<file path="src/rtl/uart_pkg.sv">
// Shared UART definitions: parity modes, stop-length tick counts and the
// receiver state encoding.
package uart_pkg;

  localparam int PAR_NONE = 0;
  localparam int PAR_ODD  = 1;
  localparam int PAR_EVEN = 2;

  // Stop period expressed in 16x oversample ticks.
  localparam int STOP_1   = 16;
  localparam int STOP_1P5 = 24;
  localparam int STOP_2   = 32;

  typedef enum logic [2:0] {
    ST_IDLE    = 3'd0,
    ST_START   = 3'd1,
    ST_DATA    = 3'd2,
    ST_PAR     = 3'd3,
    ST_STOP    = 3'd4,
    ST_WAIT_HI = 3'd5
  } rx_state_t;

endpackage

</file>
<file path="src/rtl/uart_baud_gen.sv">
// Free-running oversample tick generator shared by the UART receiver and
// transmitter; s_tick pulses once every CLK_DIV cycles.
module uart_baud_gen #(
  parameter int CLK_DIV = 326
) (
  input  logic clk,
  input  logic reset,
  output logic s_tick
);

  localparam int CW = (CLK_DIV > 1) ? $clog2(CLK_DIV) : 1;
  localparam logic [CW-1:0] CNT_LAST = CW'(CLK_DIV - 1);

  logic [CW-1:0] cnt;

  always_ff @(posedge clk) begin
    if (reset) begin
      cnt <= '0;
    end else if (cnt == CNT_LAST) begin
      cnt <= '0;
    end else begin
      cnt <= cnt + 1'b1;
    end
  end

  // Decoded straight from the counter so the tick never lags the wrap.
  assign s_tick = (cnt == CNT_LAST);

endmodule

</file>
<file path="src/rtl/uart_rx_param.sv">
// Parametrised UART receiver: oversampled start/data/parity/stop capture
// feeding a one-entry holding register with read acknowledge.
module uart_rx_param
  import uart_pkg::*;
#(
  parameter int DBIT       = 8,
  parameter int OVERSAMPLE = 16,
  parameter int SB_TICK    = 16,
  parameter int CLK_DIV    = 326,
  parameter int PARITY     = 0
) (
  input  logic            clk,
  input  logic            reset,
  input  logic            rx,
  input  logic            rd,
  output logic [DBIT-1:0] dout,
  output logic            rx_valid,
  output logic            parity_err,
  output logic            frame_err,
  output logic            overrun_err,
  output logic            rx_done_tick,
  output logic            s_tick
);

  localparam int SMAX = (SB_TICK > OVERSAMPLE) ? SB_TICK : OVERSAMPLE;
  localparam int SW   = $clog2(SMAX);
  localparam int NW   = $clog2(DBIT + 1);

  localparam logic [SW-1:0] S_HALF = SW'(OVERSAMPLE / 2 - 1);
  localparam logic [SW-1:0] S_BIT  = SW'(OVERSAMPLE - 1);
  localparam logic [SW-1:0] S_STOP = SW'(SB_TICK - 1);
  localparam logic [NW-1:0] N_LAST = NW'(DBIT - 1);

  localparam logic PAR_ON       = (PARITY != PAR_NONE);
  localparam logic PAR_ODD_MODE = (PARITY == PAR_ODD);

  function automatic logic parity_fail(input logic [DBIT-1:0] d, input logic pbit);
    return ((^d) ^ pbit) != PAR_ODD_MODE;
  endfunction

  rx_state_t       state;
  logic [SW-1:0]   s;
  logic [NW-1:0]   n;
  logic            rx_meta;
  logic            rx_s;
  logic [DBIT-1:0] shreg;
  logic            frame_perr;
  logic            frame_ferr;
  logic            bit_smp;
  logic            par_smp;
  logic            stop_smp;
  logic            take_new;

  uart_baud_gen #(
    .CLK_DIV (CLK_DIV)
  ) u_baud (
    .clk    (clk),
    .reset  (reset),
    .s_tick (s_tick)
  );

  // Stage 0: two-flop synchroniser, idles high so reset never looks like a start.
  always_ff @(posedge clk) begin
    if (reset) begin
      rx_meta <= 1'b1;
      rx_s    <= 1'b1;
    end else begin
      rx_meta <= rx;
      rx_s    <= rx_meta;
    end
  end

  assign bit_smp  = (state == ST_DATA) && s_tick && (s == S_BIT);
  assign par_smp  = (state == ST_PAR)  && s_tick && (s == S_BIT);
  assign stop_smp = (state == ST_STOP) && s_tick && (s == S_STOP);

  // Stage 1: frame FSM; rx_done_tick is registered off the stop sample.
  always_ff @(posedge clk) begin
    if (reset) begin
      state        <= ST_IDLE;
      s            <= '0;
      n            <= '0;
      rx_done_tick <= 1'b0;
    end else begin
      rx_done_tick <= 1'b0;
      case (state)
        ST_IDLE: begin
          if (!rx_s) begin
            state <= ST_START;
            s     <= '0;
          end
        end
        ST_START: begin
          if (s_tick) begin
            if (s == S_HALF) begin
              if (rx_s) begin
                state <= ST_IDLE;
              end else begin
                state <= ST_DATA;
                s     <= '0;
                n     <= '0;
              end
            end else begin
              s <= s + 1'b1;
            end
          end
        end
        ST_DATA: begin
          if (s_tick) begin
            if (s == S_BIT) begin
              s <= '0;
              if (n == N_LAST) begin
                state <= PAR_ON ? ST_PAR : ST_STOP;
              end else begin
                n <= n + 1'b1;
              end
            end else begin
              s <= s + 1'b1;
            end
          end
        end
        ST_PAR: begin
          if (s_tick) begin
            if (s == S_BIT) begin
              s     <= '0;
              state <= ST_STOP;
            end else begin
              s <= s + 1'b1;
            end
          end
        end
        ST_STOP: begin
          if (s_tick) begin
            if (s == S_STOP) begin
              rx_done_tick <= 1'b1;
              // A low stop sample is a break or misframe: wait for the line to recover.
              state        <= rx_s ? ST_IDLE : ST_WAIT_HI;
            end else begin
              s <= s + 1'b1;
            end
          end
        end
        ST_WAIT_HI: begin
          if (rx_s) begin
            state <= ST_IDLE;
          end
        end
        default: state <= ST_IDLE;
      endcase
    end
  end

  // Frame datapath: shift register and per-frame error bits, no reset needed.
  always_ff @(posedge clk) begin
    if (bit_smp) begin
      shreg <= {rx_s, shreg[DBIT-1:1]};
    end
    if (state == ST_START) begin
      frame_perr <= 1'b0;
    end else if (par_smp) begin
      frame_perr <= parity_fail(shreg, rx_s);
    end
    if (stop_smp) begin
      frame_ferr <= ~rx_s;
    end
  end

  assign take_new = !rx_valid || rd;

  // Stage 2: holding register, updated in the rx_done_tick cycle.
  always_ff @(posedge clk) begin
    if (reset) begin
      dout        <= '0;
      rx_valid    <= 1'b0;
      parity_err  <= 1'b0;
      frame_err   <= 1'b0;
      overrun_err <= 1'b0;
    end else if (rx_done_tick) begin
      if (take_new) begin
        dout       <= shreg;
        parity_err <= frame_perr;
        frame_err  <= frame_ferr;
        rx_valid   <= 1'b1;
        if (rd) begin
          overrun_err <= 1'b0;
        end
      end else begin
        overrun_err <= 1'b1;
      end
    end else if (rd && rx_valid) begin
      rx_valid    <= 1'b0;
      parity_err  <= 1'b0;
      frame_err   <= 1'b0;
      overrun_err <= 1'b0;
    end
  end

endmodule

</file>
<file path="config.mk">
export PLATFORM = asap7
export DESIGN_NAME = uart_rx_param
export DESIGN_NICKNAME = d
export VERILOG_FILES = /design/src/rtl/uart_pkg.sv /design/src/rtl/uart_baud_gen.sv /design/src/rtl/uart_rx_param.sv
export SDC_FILE = /design/constraint.sdc
export NUM_CORES = 1
export LEC_CHECK = 0
export ABC_AREA = 0
export BUFFER_PORTS_ARGS = -buffer_cell BUFx2_ASAP7_75t_R
export CORE_MARGIN = 0.75
export CORE_UTILIZATION = 35
export CORNER = TC
export CTS_CLUSTER_SIZE = 10
export DETAILED_ROUTE_END_ITERATION = 7
export PLACE_DENSITY = 0.49
export SETUP_SLACK_MARGIN = 2.0
export SKIP_CTS_REPAIR_TIMING = 1
export SLEW_MARGIN = 30
export SYNTH_ARGS = -nofsm -noshare
export SYNTH_HDL_FRONTEND = slang
export SYNTH_HIERARCHICAL = 1
export SYNTH_MINIMUM_KEEP_SIZE = 0
export SYNTH_SLANG_ARGS = --single-unit
</file>
<file path="constraint.sdc">
# times in ps, capacitances in fF
create_clock -name clk -period 470 [get_ports clk]
set_input_delay 0 -clock clk [delete_from_list [all_inputs] [get_ports clk]]
set_output_delay 0 -clock clk [all_outputs]
set_load 0.5 [all_outputs]
</file>
<file path="asap7_excerpts/config.mk">
# From asap7/config.mk (excerpt)
# The design's config.mk overrides what is set with ?=.
export DONT_USE_CELLS          = *x1p*_ASAP7* *xp*_ASAP7*
export DONT_USE_CELLS          += SDF* ICG*
export PLACE_DENSITY ?= 0.60
export MIN_ROUTING_LAYER       ?= M2
export MIN_CLK_ROUTING_LAYER   ?= M4
export MAX_ROUTING_LAYER       ?= M7
</file>
<file path="asap7_excerpts/tech.lef">
# From asap7/lef/asap7_tech_1x_201209.lef (excerpt)
LAYER M2
  TYPE ROUTING ;
  DIRECTION HORIZONTAL ;
  WIDTH 0.018 ;
  PITCH 0.045 0.036 ;
END M2
LAYER M3
  TYPE ROUTING ;
  DIRECTION VERTICAL ;
  PITCH 0.036 ;
  WIDTH 0.018 ;
END M3
LAYER M4
  TYPE ROUTING ;
  DIRECTION HORIZONTAL ;
  PITCH 0.048 ;
  WIDTH 0.024 ;
END M4
LAYER M5
  TYPE ROUTING ;
  DIRECTION VERTICAL ;
  PITCH 0.048 ;
  WIDTH 0.024 ;
END M5
LAYER M6
  TYPE ROUTING ;
  DIRECTION HORIZONTAL ;
  PITCH 0.064 ;
  WIDTH 0.032 ;
END M6
LAYER M7
  TYPE ROUTING ;
  DIRECTION VERTICAL ;
  PITCH 0.064 ;
  WIDTH 0.032 ;
  TYPE ROUTING ;
  DIRECTION VERTICAL ;
END M7
# From asap7/lef/asap7sc7p5t_28_R_1x_220121a.lef (excerpt)
SITE asap7sc7p5t
  CLASS CORE ;
  SIZE 0.054 BY 0.270 ;
END asap7sc7p5t
</file>
<file path="asap7_excerpts/setRC.tcl">
# From asap7/setRC.tcl (excerpt)
# Resistance in kohm and capacitance in fF, per um of wire. Final timing uses extracted values instead.
set_layer_rc -layer M2 -resistance 4.62311E-02 -capacitance 1.84542E-01
set_layer_rc -layer M3 -resistance 3.63251E-02 -capacitance 1.53955E-01
set_layer_rc -layer M4 -resistance 2.03083E-02 -capacitance 1.89434E-01
set_layer_rc -layer M5 -resistance 1.93005E-02 -capacitance 1.71593E-01
set_layer_rc -layer M6 -resistance 1.18619E-02 -capacitance 1.76146E-01
set_layer_rc -layer M7 -resistance 1.25311E-02 -capacitance 1.47030E-01
set_wire_rc -signal -resistance 3.23151E-02 -capacitance 1.73323E-01
set_wire_rc -clock -resistance 5.13971E-02 -capacitance 1.44549E-01
</file>
<file path="asap7_excerpts/cells.lib">
/* An excerpt, not the whole library; the values are those that the flow read. It holds, for a
   selection of cell families, the type with the most total area after synthesis of run 1. Some
   cells of the worst setup path after synthesis of run 1 are included. Delay tables are given for
   some arcs of that path, cut to the rows and columns near its slews and loads. Where several
   tables fit an arc's edges, the slowest sets its delay; tables that set no delay on this path are
   left out. The other tables are samples, cut to their first index points. Units and nominal
   conditions, the same in each file, are given once. Everything else is left out. */
/* asap7/lib/NLDM/asap7sc7p5t_AO_RVT_TT_nldm_211120.lib.gz */
library (asap7sc7p5t_AO_RVT_TT_nldm_211120) {
  delay_model : table_lookup;
  capacitive_load_unit (1,ff);
  leakage_power_unit : "1pW";
  time_unit : "1ps";
  voltage_unit : "1V";
  nom_temperature : 25;
  nom_voltage : 0.7;
  operating_conditions (PVT_0P7V_25C) {
    process : 1;
    temperature : 25;
    voltage : 0.7;
  }
  lu_table_template (delay_template_7x7_x1) {
    variable_1 : input_net_transition;
    variable_2 : total_output_net_capacitance;
  }
  cell (AOI211x1_ASAP7_75t_R) {
    area : 0.17496;
    pin (Y) {
      direction : output;
      function : "(!A1 * !B * !C) + (!A2 * !B * !C)";
      timing () {
        related_pin : "C";
        timing_sense : negative_unate;
        timing_type : combinational;
        when : "(!A1 * A2 * !B)";
        cell_rise (delay_template_7x7_x1) {
          index_1 ("10, 20");
          index_2 ("1.44, 2.88");
          values ( \
            "17.7843, 26.2581", \
            "20.7176, 29.0592" \
          );
        }
      }
    }
    pin (A1) {
      direction : input;
      capacitance : 0.821352;
    }
    pin (A2) {
      direction : input;
      capacitance : 0.905058;
    }
    pin (B) {
      direction : input;
      capacitance : 0.880672;
    }
    pin (C) {
      direction : input;
      capacitance : 0.96419;
    }
  }
}
/* asap7/lib/NLDM/asap7sc7p5t_INVBUF_RVT_TT_nldm_220122.lib.gz */
library (asap7sc7p5t_INVBUF_RVT_TT_nldm_211120) {
  lu_table_template (delay_template_7x7_x1) {
    variable_1 : input_net_transition;
    variable_2 : total_output_net_capacitance;
  }
  cell (INVx1_ASAP7_75t_R) {
    area : 0.04374;
    pin (Y) {
      direction : output;
      function : "!A";
      timing () {
        related_pin : "A";
        timing_sense : negative_unate;
        timing_type : combinational;
        cell_fall (delay_template_7x7_x1) {
          index_1 ("20, 40");
          index_2 ("1.44, 2.88");
          values ( \
            "13.3743, 18.4017", \
            "17.8226, 24.5832" \
          );
        }
      }
    }
    pin (A) {
      direction : input;
      capacitance : 0.619928;
    }
  }
}
/* asap7/lib/NLDM/asap7sc7p5t_SEQ_RVT_TT_nldm_220123.lib */
library (asap7sc7p5t_SEQ_RVT_TT_nldm_220123) {
  lu_table_template (delay_template_7x7) {
    variable_1 : input_net_transition;
    variable_2 : total_output_net_capacitance;
  }
  power_lut_template (passive_power_template_7x1) {
    variable_1 : input_transition_time;
  }
  cell (DFFHQNx1_ASAP7_75t_R) {
    area : 0.2916;
    leakage_power () {
      value : 229.737;
    }
    pin (QN) {
      direction : output;
      function : "IQN";
      timing () {
        related_pin : "CLK";
        timing_sense : non_unate;
        timing_type : rising_edge;
        cell_rise (delay_template_7x7) {
          index_1 ("5, 10, 20");
          index_2 ("2.88, 5.76");
          values ( \
            "59.6949, 73.0025", \
            "61.4278, 74.7336", \
            "64.6866, 77.9935" \
          );
        }
      }
    }
    pin (CLK) {
      direction : input;
      capacitance : 0.474736;
      internal_power () {
        when : "(!D * !QN)";
        fall_power (passive_power_template_7x1) {
          index_1 ("5, 10, 20");
          values ( \
            "0.573837, 0.570405, 0.564506" \
          );
        }
      }
    }
    pin (D) {
      direction : input;
      capacitance : 0.558822;
    }
    ff (IQN,IQNN) {
      clocked_on : "CLK";
      next_state : "!D";
    }
  }
}
/* asap7/lib/NLDM/asap7sc7p5t_SIMPLE_RVT_TT_nldm_211120.lib.gz */
library (asap7sc7p5t_SIMPLE_RVT_TT_nldm_211120) {
  lu_table_template (delay_template_7x7_x1) {
    variable_1 : input_net_transition;
    variable_2 : total_output_net_capacitance;
  }
  cell (AND2x2_ASAP7_75t_R) {
    area : 0.08748;
    pin (Y) {
      direction : output;
      function : "(A * B)";
      timing () {
        related_pin : "B";
        timing_sense : positive_unate;
        timing_type : combinational;
        cell_rise (delay_template_7x7_x1) {
          index_1 ("40, 80");
          index_2 ("1.44, 2.88");
          values ( \
            "29.1856, 32.8519", \
            "35.9253, 39.6315" \
          );
        }
      }
    }
    pin (A) {
      direction : input;
      capacitance : 0.483326;
    }
    pin (B) {
      direction : input;
      capacitance : 0.526322;
    }
  }
  cell (AND3x1_ASAP7_75t_R) {
    area : 0.08748;
    leakage_power () {
      value : 100.76;
    }
    pin (Y) {
      direction : output;
      function : "(A * B * C)";
    }
    pin (A) {
      direction : input;
      capacitance : 0.589755;
    }
    pin (B) {
      direction : input;
      capacitance : 0.553015;
    }
    pin (C) {
      direction : input;
      capacitance : 0.55229;
    }
  }
  cell (NAND2x1_ASAP7_75t_R) {
    area : 0.08748;
    leakage_power () {
      value : 91.2355;
    }
    pin (Y) {
      direction : output;
      function : "(!A) + (!B)";
    }
    pin (A) {
      direction : input;
      capacitance : 0.990183;
    }
    pin (B) {
      direction : input;
      capacitance : 0.990331;
    }
  }
  cell (OR3x1_ASAP7_75t_R) {
    area : 0.08748;
    pin (Y) {
      direction : output;
      function : "(A) + (B) + (C)";
      timing () {
        related_pin : "C";
        timing_sense : positive_unate;
        timing_type : combinational;
        cell_fall (delay_template_7x7_x1) {
          index_1 ("10, 20, 40");
          index_2 ("0.72, 1.44");
          values ( \
            "29.074, 32.6708", \
            "31.1625, 34.7543", \
            "34.8504, 38.4776" \
          );
        }
      }
    }
    pin (A) {
      direction : input;
      capacitance : 0.591509;
    }
    pin (B) {
      direction : input;
      capacitance : 0.553062;
    }
    pin (C) {
      direction : input;
      capacitance : 0.553348;
    }
  }
}
</file>
# [After elaboration in Yosys (flattened, before gate mapping)]
# Cells that the tools add are included.
[totals] wordCells=111 out_inout_bits=14 register_bits=45 mem_bits_ro=0 latchBits=0 ramBits=0 input_bits=4 n_memories=0
[op_classes] shift=0 multipliers=0 magnitude_cmp=0 bitwise=4 n_reduce_logical=23 div=0 mux=40 add_sub_neg=3 n_eq_ne=26
[ops] operator="4-bit two-way mux" n=13
[ops] operator="3-bit two-way mux" n=12
[ops] operator="2-bit inequality test, second input constant" n=11
[ops] operator="3-bit one-hot mux with 6 select lines" n=1
[ops] operator="4-bit one-hot mux with 4 select lines" n=1
[ops] operator="1-bit two-way mux" n=11
[ops] operator="11-bit AND reduction" n=1
[ops] operator="2-bit by 1-bit inequality test with 1-bit output, second input constant" n=5
[ops] operator="9-bit by 1-bit adder with 9-bit output, second input constant" n=1
[ops] operator="9-bit equality test, second input constant" n=1
[ops] operator="4-bit by 1-bit adder with 4-bit output, second input constant" n=2
[ops] operator="4-bit by 3-bit equality test with 1-bit output, second input constant" n=2
[ops] operator="4-bit one-hot mux with 2 select lines" n=1
[ops] operator="8-bit parity" n=1
[ops] operator="1-bit logical AND" n=7
[ops] operator="7-bit AND reduction" n=1
[ops] operator="3-bit by 2-bit equality test with 1-bit output, second input constant" n=2
[ops] operator="3-bit equality test, second input constant" n=2
[ops] operator="2-bit AND reduction" n=3
[ops] operator="5-bit AND reduction" n=1
[ops] operator="4-bit equality test, second input constant" n=1
[ops] operator="2-bit nonzero test" n=2
[ops] operator="4-bit nonzero test" n=1
[ops] operator="2-bit OR reduction" n=2
[ops] operator="9 further kinds" n=11

# [Depth between registers and ports, before layout]
# Gate-level depths: netlist of run 1.
[depth] word_depth=5 ltp_mapped=9 mapped_depth_nobuf=9

# [Hierarchy]
# The synthesis of run 1 kept the hierarchy.
[modules_own_cells] mod="uart_rx_param" area_each_um2=27.294 seq_area_each_um2=10.498 instances=1 cells_each=210
[modules_own_cells] mod="uart_baud_gen" area_each_um2=5.657 seq_area_each_um2=2.624 instances=1 cells_each=40

# [Least setup slack after synthesis of run 1]
# Ideal clock, no wire load.
[synth_timing] path_kind="reg2reg" from="register u_baud.cnt[4]" to="register state[1]" setup_ps=17.6 setup_slack_ps=114.7 synth_period_minus_slack_ps=355.3 n_path_buf=0 path_stages_with_launch=10 required_time_ps=452.4 arrival_ps=337.7 cell_sequence="DFFHQNx1 AND2x2 AND5x1 AND2x2 INVx1 OR3x1 AO32x1 AOI211x1 AND5x1 AO21x2"
[synth_between] elab_chain_len=3 elab_cells_between_ends=6 classes_between="5 x eq/ne; 1 x reduce/logical"
[synth_rtl] item="from (decl)" line_no="uart_baud_gen.sv:14" text="logic [CW-1:0] cnt;"
[synth_rtl] item="from (signal assigned)" line_no="uart_baud_gen.sv:22" text="cnt <= cnt + 1'b1;"
[synth_rtl] item="9-bit equality test (*)" line_no="uart_baud_gen.sv:27" text="assign s_tick = (cnt == CNT_LAST);"
[synth_rtl] item="via s_tick" line_no="uart_rx_param.sv:22" text="output logic s_tick"
[synth_rtl] item="2-bit inequality test (no source line)"
[synth_rtl] item="11-bit AND reduction (no source line) (*)"
[synth_rtl] item="to (signal assigned)" line_no="uart_rx_param.sv:113" text="state <= PAR_ON ? ST_PAR : ST_STOP;"
[synth_rtl] item="to (signal assigned)" line_no="uart_rx_param.sv:137" text="state <= rx_s ? ST_IDLE : ST_WAIT_HI;"
[synth_rtl] item="to (decl)" line_no="uart_rx_param.sv:41" text="rx_state_t state;"
# The timed path passes the listed nets; every way through them passes the cells marked *.
# A chain may end at the register's enable or synchronous reset.

# [Worst setup path after layout of run 1]
[layout_timing] from="register u_baud.cnt[4]" to="register state[1]"
[layout_between] elab_chain_len=3 elab_cells_between_ends=6 classes_between="5 x eq/ne; 1 x reduce/logical"
[layout_rtl] item="9-bit equality test (*)" line_no="uart_baud_gen.sv:27"
[layout_rtl] item="2-bit inequality test (no source line)"
[layout_rtl] item="11-bit AND reduction (no source line) (*)"
# Mark *: on every way between the ends. The rest lies on a longest branch, timed or not.

# [Cells and area after synthesis of run 1, for the excerpt's cell types]
[synth_cell_usage] lib_cell="DFFHQNx1" n=45 total_area_um2=13.122
[synth_cell_usage] lib_cell="AND3x1" n=20 total_area_um2=1.750
[synth_cell_usage] lib_cell="NAND2x1" n=20 total_area_um2=1.750
[synth_cell_usage] lib_cell="AND2x2" n=15 total_area_um2=1.312
[synth_cell_usage] lib_cell="INVx1" n=29 total_area_um2=1.268
[synth_cell_usage] lib_cell="OR3x1" n=12 total_area_um2=1.050
[synth_cell_usage] lib_cell="AOI211x1" n=4 total_area_um2=0.700
[synth_cell_usage] lib_cell="other types (31)" n=105 total_area_um2=11.999
[synth_cell_usage] lib_cell="all cells" n=250 total_area_um2=32.951

# [Worst setup path after synthesis of run 1, arc by arc]
# Ideal clock, no wire load.
[synth_launch] path_kind="reg2reg" launch_clock_arrival_ps=0.0
[synth_path_arcs] lib_cell="DFFHQNx1" pins="CLK to QN" edges="rise to rise" input_slew_ps=0.0 output_load_fF=4.12 cell_delay_ps=63.7
[synth_path_arcs] lib_cell="AND2x2" pins="B to Y" edges="rise to rise" input_slew_ps=47.3 output_load_fF=0.51 cell_delay_ps=28.0
[synth_path_arcs] lib_cell="AND5x1" pins="E to Y" edges="rise to rise" input_slew_ps=9.1 output_load_fF=1.58 cell_delay_ps=44.4
[synth_path_arcs] lib_cell="AND2x2" pins="A to Y" edges="rise to rise" input_slew_ps=24.2 output_load_fF=5.05 cell_delay_ps=32.4
[synth_path_arcs] lib_cell="INVx1" pins="A to Y" edges="rise to fall" input_slew_ps=27.2 output_load_fF=2.75 cell_delay_ps=20.1
[synth_path_arcs] lib_cell="OR3x1" pins="C to Y" edges="fall to fall" input_slew_ps=23.9 output_load_fF=0.44 cell_delay_ps=30.5
[synth_path_arcs] lib_cell="AO32x1" pins="B1 to Y" edges="fall to fall" input_slew_ps=10.2 output_load_fF=0.96 cell_delay_ps=30.8
[synth_path_arcs] lib_cell="AOI211x1" pins="C to Y" edges="fall to rise" input_slew_ps=13.5 output_load_fF=2.62 cell_delay_ps=25.7
[synth_path_arcs] lib_cell="AND5x1" pins="E to Y" edges="rise to rise" input_slew_ps=43.0 output_load_fF=0.57 cell_delay_ps=44.8
[synth_path_arcs] lib_cell="AO21x2" pins="B to Y" edges="rise to rise" input_slew_ps=15.8 output_load_fF=0.56 cell_delay_ps=17.3
[synth_capture] arrival_ps=337.7 required_time_ps=452.4 setup_slack_ps=114.7

==> metrics.yaml, run 1 <==
yosys:
  synth_cells: 250
  synth_seq_cells: 45
  yosys.area.top_type_share_pct: 39.8
  netlist_top_cells_area: "DFFHQNx1 40%, AND3x1 5.3%, NAND2x1 5.3%"
  synth.avg_cell_area_um2: 0.132
  syn-num-nets: 254
  yosysUniqueCellTypes: 38
  synth.largest_area_cell: "DFFHQNx1"
  ys.warnings.count: 33
  synthesis.area_um2: 33.0
  seq_area_frac_synth_pct: 39.8
power_and_ir_drop:
  vdd_drop_max_uv: 1530
  p_per_area_nw_per_um2: 7120
  p_leak_nw: 35.1
clocking:
  root_buffer: "BUFx2"
  clockBufferDepth: 2
  clock_latency_ps: 57
  numCtsBuffers: 5
  cts_sinks: 45
  cts_tree: "done"
  cts-htree-levels: 2
  clk_pin_slew_ps: 40
drt:
  dr_wl_m4_um: 30
  drc_errors: 0
  ant_nets: 0
  via_count: 2111
  routed.top_layer: "M5"
  drt_iter0_drc: 43
  drt-wirelength-per-cell_um: 1.54
  dr.pass1.iters: 2
  viasPerCell: 6.07
  wl_m3_um: 270
  wirelength_um: 535
  wl_m2_um: 222
floorplanning:
  io_pins: 18
  rows: 35
  coreArea_um2: 91.3
  die_h_um: 11.2
  die_x_um: 11.2
  die_area_um2: 125
  initial_core_util_pct: 36.1
sta:
  slew_headroom_pct: 56.3
  fin_hold_ws_ps: 8.89
  slew_violations: 0
  finClkSkew_ps: 5.79
  layout_min_cycle_time_ps: 377
  setup_viol: 0
  final.period_utilization_pct: 80.3
  max_slew.worst_pin.slew_ps: 140
  fmax_mhz: 2650
  finalHoldViolCount: 0
  rsz0062_at_grt: "no"
  setup_tns_ps: 0
layout:
  syn2layout_area_growth_pct: 12.7
  drive_above_1_share_pct: 36.3
  stdcell_area_um2: 37.1
  mostFrequentLayoutCells: "45 x DFFHQNx1, 34 x BUFx2, 29 x INVx1"
  layout_commonest_cell: "DFFHQNx1"
  antenna_cells: 0
  fillers: 474
  finalNetCount: 281
placement:
  dpl_cell_area_um2: 35.5
  port_buffers: 17
  place_congestion: 0.529
  dpl.hpwl_um: 373
min_path:
  hold_class: "in2reg"
global_route:
  track_usage_pct: 5.51
  grt_max_degree: 23
  grt_overflow: 0
  grt_pass1_wl_um: 894
  grt_pass1_vias: 2000
setup_path:
  cp-end-kind: "flip-flop"
  worst_setup_path_start_kind: "flip-flop"
  arrival_ps: 423
  critPathRequiredTime_ps: 515
  path_class: "reg2reg"
  path_max_fanout: 7
run:
  maxCapViolations: 0
outcome:
  status: "completed"
[area by class of cell]
class / instances / area (µm²) / area share (%)
Clock buffer: 8 / 0.846 / 2.28
Inverter: 33 / 1.55 / 4.16
Multi-Input combinational cell: 164 / 17.5 / 47.2
Sequential cell: 45 / 13.1 / 35.3
Tap cell: 70 / 2.04 / 5.50
Timing Repair Buffer: 28 / 2.04 / 5.50
[flip-flops by register name, indices dropped and copies added (netlist names)]
register	count
dout	8
frame_ferr	1
rx_s	1
frame_perr	1
overrun_err	1
parity_err	1
frame_err	1
shreg	8
rx_meta	1
n	4
s	4
state	3
rx_done_tick	1
rx_valid	1
u_baud/cnt	9
[synth_stat cells, drive strengths merged]
cell type	instances
INV	33
MAJ	1
NOR3	3
OR2	5
OAI22	2
OR5	1
OAI21	5
AO32	3
NOR2	6
AOI211	4
DFFHQN	45
OA22	1
NAND2	20
OR4	3
AND5	2
BUF	8
AND3	20
OA21	11
XOR2	4
AOI21	12
XNOR2	7
AO33	1
OR3	13
OA211	11
AO21	12
AO211	1
AND2	16
[power by group]
group	internal, W	switching, W	leakage [nW]
registers	0.000119	0.00000877	9.82
logic	0.0000316	0.0000373	24.2
clock network	0.0000307	0.0000368	1.02
total	0.000181	0.0000828	35.1
[metrics by stage]
stage	power [W]	instances	utilization (%)	worst slack [ps]
2_1_floorplan	0.000195	250	-	115
3_3_place_gp	0.000201	329	38.8	103
3_5_place_dp	0.000201	329	38.8	99.3
4_1_cts	0.000264	337	39.8	95.1
5_1_grt	0.000274	348	40.6	84.2
6_report	0.000264	348	40.6	92.6
[logic make-up after synthesis]
| family | synth area share [%] |
|---|---|
| flip-flops | 39.8 |
| AND/OR/NAND/NOR | 25.1 |
| adder cells (fa/ha/maj) | 0.398 |
| AO/OA/AOI/OAI | 22.3 |
| XOR/XNOR | 5.44 |
| buffers and inverters | 6.99 |
[per-layer routing]
metal	vias up	global-route usage [%]
M1	901	-
M2	1142	11.8
M5	0	1.69
M4	11	1.85
M3	57	11.4
M6	0	0
M7	-	0
[final timing paths]
| check | startpoint | endpoint | slack, ps | cells past startpoint |
|---|---|---|---|---|
| max reg2reg | u_baud/cnt[4] | state[1] | 93 | 9 |
| min | rx | rx_meta | 9 | 5 |
| max | u_baud/cnt[4] | state[1] | 93 | 9 |
| min reg2reg | rx_meta | rx_s | 44 | 1 |
[worst max-delay path, stage by stage, from the launching register on]
cell      delay [ps]
DFFHQNx1          77
AND2x2            29
AND5x1            45
AND2x2            35
INVx1             23
OR3x1             32
AO32x1            32
AOI211x1          28
AND5x1            46
AO21x2            18
(Power assumes the default switching activity.)
==> run 2: changes to the inputs <==
==> constraint.sdc (replaced) <==
# times in ps, capacitances in fF
create_clock -name clk -period 380 [get_ports clk]
set_input_delay 0 -clock clk [delete_from_list [all_inputs] [get_ports clk]]
set_output_delay 0 -clock clk [all_outputs]
set_load 0.5 [all_outputs]
==> run 2 against run 1 <==
Against the previous run:
- core utilization about the same
- critical endpoint unchanged
- critical path depth is the same
- critical path type unchanged
- first-iteration DRC count down 21%
- design area down 0.12%
- highest routed layer unchanged
- sequential share of layout area barely moved
- hold slack worse by 0.91 ps
- clock power is essentially flat
- largest cell class unchanged
==> metrics.yaml, run 2 (same netlist as run 1, synthesis figures left out) <==
drt:
  drt-wirelength-per-cell_um: 1.47  # was 1.54 µm
  wirelength_um: 513  # was 535 µm
  viasPerCell: 5.97  # was 6.07
  drt_iter0_drc: 34  # was 43
  drc_errors: 0  # unchanged
  via_count: 2090  # was 2111
  dr.pass1.iters: 3  # was 2
  ant_nets: 0  # unchanged
placement:
  port_buffers: 17  # unchanged
  place_congestion: 0.537  # was 0.529
  dpl_cell_area_um2: 35.6  # was 35.5 µm²
  dpl.hpwl_um: 371  # was 373 µm
global_route:
  track_usage_pct: 5.18  # was 5.51%
  grt_overflow: 0  # unchanged
  grt_pass1_wl_um: 848  # was 894 µm
  grt_max_degree: 23  # unchanged
  grt_pass1_vias: 1931  # was 2000
layout:
  finalNetCount: 283  # was 281
  reg_top3: "u_baud/cnt (9), dout (8), shreg (8)"  # unchanged
  largest_register_ff_count: 9  # unchanged
  layout_commonest_cell: "DFFHQNx1"  # unchanged
  syn2layout_area_growth_pct: 12.5  # was 12.7%
  fillers: 459  # was 474
  stdcell_area_um2: 37.1  # about the same
  regMostFlops: "u_baud/cnt"  # unchanged
  drive_above_1_share_pct: 36.8  # was 36.3%
  mostFrequentLayoutCells: "45 x DFFHQNx1, 33 x BUFx2, 29 x INVx1"  # was 45 x DFFHQNx1, 34 x BUFx2, 29 x INVx1
  fin_util_pct: 40.6  # about the same
  antenna_cells: 0  # unchanged
clocking:
  clk_pin_slew_ps: 45  # was 40 ps
  cts_tree: "done"  # unchanged
  clock_latency_ps: 58  # was 57 ps
  cts_sinks: 45  # unchanged
  numCtsBuffers: 5  # unchanged
  cts-htree-levels: 2  # unchanged
  root_buffer: "BUFx2"  # unchanged
  clockBufferDepth: 2  # unchanged
setup_path:
  worst_r2r_startpoint: "u_baud/cnt[3]"  # was u_baud/cnt[4]
  worst_setup_path_start_kind: "flip-flop"  # unchanged
  crit_slowest_cell: "DFFHQNx1"  # unchanged
  r2r_slack_ps: 34  # was 93 ps
  critPathRequiredTime_ps: 426  # was 515 ps
  cpPeakStageDelay_ps: 68  # was 77 ps
  path_class: "reg2reg"  # unchanged
  arrival_ps: 391  # was 423 ps
  path_max_fanout: 5  # was 7
  cp-end-kind: "flip-flop"  # unchanged
  r2r_cells: 9  # unchanged
  crit_chain: "AND2x2 -> AND5x1 -> AND2x2 -> INVx1 -> OR3x1 -> AO32x1 -> AOI211x1 -> AND5x1 -> AO21x2"  # unchanged
  rr_endpoint: "state[1]"  # unchanged
sta:
  setup_viol: 0  # unchanged
  rsz0062_at_grt: "no"  # unchanged
  fmax_mhz: 2890  # was 2650 MHz
  finClkSkew_ps: 6.86  # was 5.79 ps
  slew_violations: 0  # unchanged
  layout_min_cycle_time_ps: 346  # was 377 ps
  final.period_utilization_pct: 91.0  # was 80.3%
  finalHoldViolCount: 0  # unchanged
  setup_tns_ps: 0  # unchanged
  max_slew.worst_pin.slew_ps: 145  # was 140 ps
  slew_headroom_pct: 54.7  # was 56.3%
power_and_ir_drop:
  p_leak_nw: 35.1  # about the same
  vdd_drop_max_uv: 1770  # was 1530 µV
  p_per_area_nw_per_um2: 8380  # was 7120 nW/µm²
run:
  maxCapViolations: 0  # unchanged
floorplanning:
  die_h_um: 11.2  # unchanged
  coreArea_um2: 91.3  # unchanged
  initial_core_util_pct: 36.1  # unchanged
  die_x_um: 11.2  # unchanged
  rows: 35  # unchanged
  io_pins: 18  # unchanged
  die_area_um2: 125  # unchanged
min_path:
  hold_class: "in2reg"  # unchanged
  worstHoldEndpoint: "rx_meta"  # unchanged
  hold_start: "rx"  # unchanged
  hold_path_depth: 5  # unchanged
outcome:
  status: "completed"  # unchanged
## run 2: cell types whose count changed in the layout (fill, tap and decap cells not counted), sizes merged
cell | previous run | this run
INV | 33 | 36
BUF | 36 | 35
## run 2: final cells by class
type	instances	area, µm²	share of cell area (%)
tap	70	2.04	5.51
inverter	33	1.55	4.17
sequential	45	13.1	35.4
multi-input combinational	164	17.5	47.3
clock inverter	3	0.262	0.708
clock buffer	5	0.365	0.983
timing repair buffer	30	2.22	5.98
## run 2: where the power goes
| group | switching, W | total, W | internal [W] | leakage [nW] |
|---|---|---|---|---|
| combinational | 0.0000460 | 0.0000851 | 0.0000391 | 24.6 |
| sequential | 0.0000106 | 0.000158 | 0.000147 | 9.82 |
| clock | 0.0000501 | 0.0000678 | 0.0000177 | 0.648 |
## run 2: per-stage QoR
step                      cells  power, W  setup WS (ps)  hold slack (ps)
after detailed placement    331  0.000248           43.6             27.0
final                       350  0.000311           34.1             7.98
after global placement      331  0.000249           46.7             27.3
after CTS                   339  0.000311           36.1            -43.3
after global routing        350  0.000321           25.2             5.85
after floorplan             250  0.000241           24.7            -4.50
## run 2: worst max-delay path, delay by kind of cell, from the launching register on
family,cells,cell delay (ps)
AO/OA/AOI/OAI,3,79
buffers and inverters,1,17
flip-flops,1,68
AND/OR/NAND/NOR,5,170
## run 2: worst max path at each step
stage | start | end | slack [ps] | depth (start not counted)
6_report | u_baud/cnt[3] | state[1] | 34 | 9
5_1_grt | u_baud/cnt[3] | state[1] | 25 | 9
4_1_cts | u_baud/cnt[3] | state[1] | 36 | 9
3_5_place_dp | u_baud/cnt[3] | state[1] | 44 | 9
3_3_place_gp | u_baud/cnt[3] | state[1] | 47 | 9
2_1_floorplan | u_baud/cnt[4] | state[1] | 25 | 9
## run 2: layer usage
layer	share of wire [%]	global-route usage (%)	wire length (µm)
M4	5.5	1.76	28
M3	50	11.1	256
M6	0	0	0
M7	0	0	0
M5	1.9	1.42	10
M2	42	10.8	216
==> run 3: changes to the inputs <==
--- a/config.mk
+++ b/config.mk
@@ -12,7 +12,7 @@
 export CORNER = TC
 export CTS_CLUSTER_SIZE = 10
 export DETAILED_ROUTE_END_ITERATION = 7
-export PLACE_DENSITY = 0.49
+export PLACE_DENSITY = 0.58
 export SETUP_SLACK_MARGIN = 2.0
 export SKIP_CTS_REPAIR_TIMING = 1
 export SLEW_MARGIN = 30
==> run 3 against run 2 <==
Against the previous run:
- power increased by 1.2%
- register-to-register slack got worse by 12 ps
- die area unchanged
- design area decreased by 0.35%
- flip-flop and latch count unchanged
- global-route usage decreased by 0.089 points
- first-iteration DRC count increased by 8.8%
- worst setup slack got worse by 12 ps
- sequential share of layout area increased by 0.13 points
- wire length decreased by 1.4%
- critical path type unchanged
- critical endpoint unchanged
==> metrics.yaml, run 3 (same netlist as run 1, synthesis figures left out) <==
clocking:
  clock_latency_ps: 55  # was 58 ps
  cts_tree: "done"  # unchanged
  clockBufferDepth: 2  # unchanged
  cts-htree-levels: 2  # unchanged
  clk_pin_slew_ps: 43  # was 45 ps
  numCtsBuffers: 5  # unchanged
  root_buffer: "BUFx2"  # unchanged
  cts_sinks: 45  # unchanged
floorplanning:
  die_h_um: 11.2  # unchanged
  initial_core_util_pct: 36.1  # unchanged
  rows: 35  # unchanged
  coreArea_um2: 91.3  # unchanged
  die_x_um: 11.2  # unchanged
  die_area_um2: 125  # unchanged
  io_pins: 18  # unchanged
sta:
  slew_violations: 0  # unchanged
  setup_viol: 0  # unchanged
  finClkSkew_ps: 5.67  # was 6.86 ps
  rsz0062_at_grt: "no"  # unchanged
  final.period_utilization_pct: 94.2  # was 91.0%
  slew_headroom_pct: 56.8  # was 54.7%
  setup_tns_ps: 0  # unchanged
  fin_hold_ws_ps: 2.73  # was 7.98 ps
  finalHoldViolCount: 0  # unchanged
  max_slew.worst_pin.slew_ps: 138  # was 145 ps
  layout_min_cycle_time_ps: 358  # was 346 ps
  fmax_mhz: 2790  # was 2890 MHz
drt:
  dr_wl_m4_um: 35  # was 28 µm
  wirelength_um: 506  # was 513 µm
  wl_m3_um: 245  # was 256 µm
  wl_m2_um: 214  # was 216 µm
  routed.top_layer: "M5"  # unchanged
  ant_nets: 0  # unchanged
  drt-wirelength-per-cell_um: 1.46  # was 1.47 µm
  drc_errors: 0  # unchanged
  viasPerCell: 6.07  # was 5.97
  via_count: 2105  # was 2090
  dr.pass1.iters: 4  # was 3
  drt_iter0_drc: 37  # was 34
placement:
  dpl_cell_area_um2: 35.6  # unchanged
  dpl.hpwl_um: 362  # was 371 µm
  place_inst: 331  # unchanged
  port_buffers: 17  # unchanged
  place_congestion: 0.550  # was 0.537
setup_path:
  r2r_cells: 9  # unchanged
  path_class: "reg2reg"  # unchanged
  crit_family: "simple AND/OR/NAND/NOR gates"  # unchanged
  cpPeakStageDelay_ps: 66  # was 68 ps
  r2r_slack_ps: 22  # was 34 ps
  cp-end-kind: "flip-flop"  # unchanged
  worst_setup_path_start_kind: "flip-flop"  # unchanged
  worst_r2r_startpoint: "u_baud/cnt[3]"  # unchanged
  path_buf_inv: 1  # unchanged
  crit_chain: "AND2x2 -> AND5x1 -> AND2x2 -> INVx1 -> OR3x1 -> AO32x1 -> AOI211x1 -> AND5x1 -> AO21x2"  # unchanged
  path_max_fanout: 7  # was 5
  crit_start: "u_baud/cnt[3]"  # unchanged
  rr_endpoint: "state[1]"  # unchanged
  cp-endpoint: "state[1]"  # unchanged
  critPathRequiredTime_ps: 425  # was 426 ps
  arrival_ps: 403  # was 391 ps
  crit_cells: 9  # unchanged
  crit_slowest_cell: "DFFHQNx1"  # unchanged
global_route:
  grt_pass1_vias: 1902  # was 1931
  grt_pass1_wl_um: 836  # was 848 µm
  grt_overflow: 0  # unchanged
  grt_max_degree: 23  # unchanged
  track_usage_pct: 5.09  # was 5.18%
layout:
  layout_commonest_cell: "DFFHQNx1"  # unchanged
  drive_above_1_share_pct: 36.1  # was 36.8%
  largest_register_ff_count: 9  # unchanged
  finalNetCount: 281  # was 283
  syn2layout_area_growth_pct: 12.1  # was 12.5%
  stdcell_area_um2: 36.9  # was 37.1 µm²
  antenna_cells: 0  # unchanged
  mostFrequentLayoutCells: "45 x DFFHQNx1, 31 x BUFx2, 29 x INVx1"  # was 45 x DFFHQNx1, 33 x BUFx2, 29 x INVx1
  regMostFlops: "u_baud/cnt"  # unchanged
  fillers: 460  # was 459
  stdcell_count: 347  # was 350
  reg_top3: "u_baud/cnt (9), dout (8), shreg (8)"  # unchanged
run:
  maxCapViolations: 0  # unchanged
power_and_ir_drop:
  power_w: 0.000314  # was 0.000311 W
  p_leak_nw: 34.9  # was 35.1 nW
  p_per_area_nw_per_um2: 8510  # was 8380 nW/µm²
  vdd_drop_max_uv: 2060  # was 1770 µV
outcome:
  status: "completed"  # unchanged
min_path:
  hold_class: "in2reg"  # unchanged
run 3: cell count changes in the layout (fill, tap and decap cells not counted):
cell,change
INVx3,-1
BUFx10,+1
INVx6,-1
BUFx2,-2
run 3: layer usage:
metal | vias up | GRT usage [%]
M5 | 0 | 1.45
M1 | 901 | -
M2 | 1120 | 11.4
M7 | - | 0
M3 | 76 | 10.1
M4 | 8 | 1.79
M6 | 0 | 0
run 3: worst min-delay path by stage:
stage               startpoint       endpoint  slack, ps  cells after the start
finish                      rd     parity_err          3                      5
global route                rd     parity_err          1                      5
CTS                         rx        rx_meta        -42                      2
detailed placement          rx        rx_meta         26                      2
global placement            rx        rx_meta         27                      2
floorplan                reset  u_baud/cnt[0]         -5                      1
run 3: final cells by class:
type	count	area [µm²]	area share, %
timing repair buffer	28	2.07	5.60
sequential	45	13.1	35.5
inverter	33	1.55	4.18
clock inverter	1	0.0729	0.197
tap	70	2.04	5.52
clock buffer	6	0.569	1.54
multi-input combinational	164	17.5	47.4
run 3: where the power goes:
part,internal (W),total (W),switching [W]
Combinational,0.0000392,0.0000862,0.0000470
Clock,0.0000256,0.0000703,0.0000446
Sequential,0.000147,0.000158,0.0000108
Total,0.000212,0.000314,0.000102
run 3: worst register-to-register path, stage delays in order, from the launching register on:
cell	delay, ps
DFFHQNx1	66
AND2x2	24
AND5x1	45
AND2x2	34
INVx1	24
OR3x1	33
AO32x1	32
AOI211x1	28
AND5x1	46
AO21x2	18
run 3: metrics by stage:
step	utilization (%)	setup slack (ps)
5_1_grt	40.4	12.2
4_1_cts	39.7	22.1
3_3_place_gp	39.0	31.3
6_report	40.4	21.9
3_5_place_dp	39.0	24.6
2_1_floorplan	-	24.7
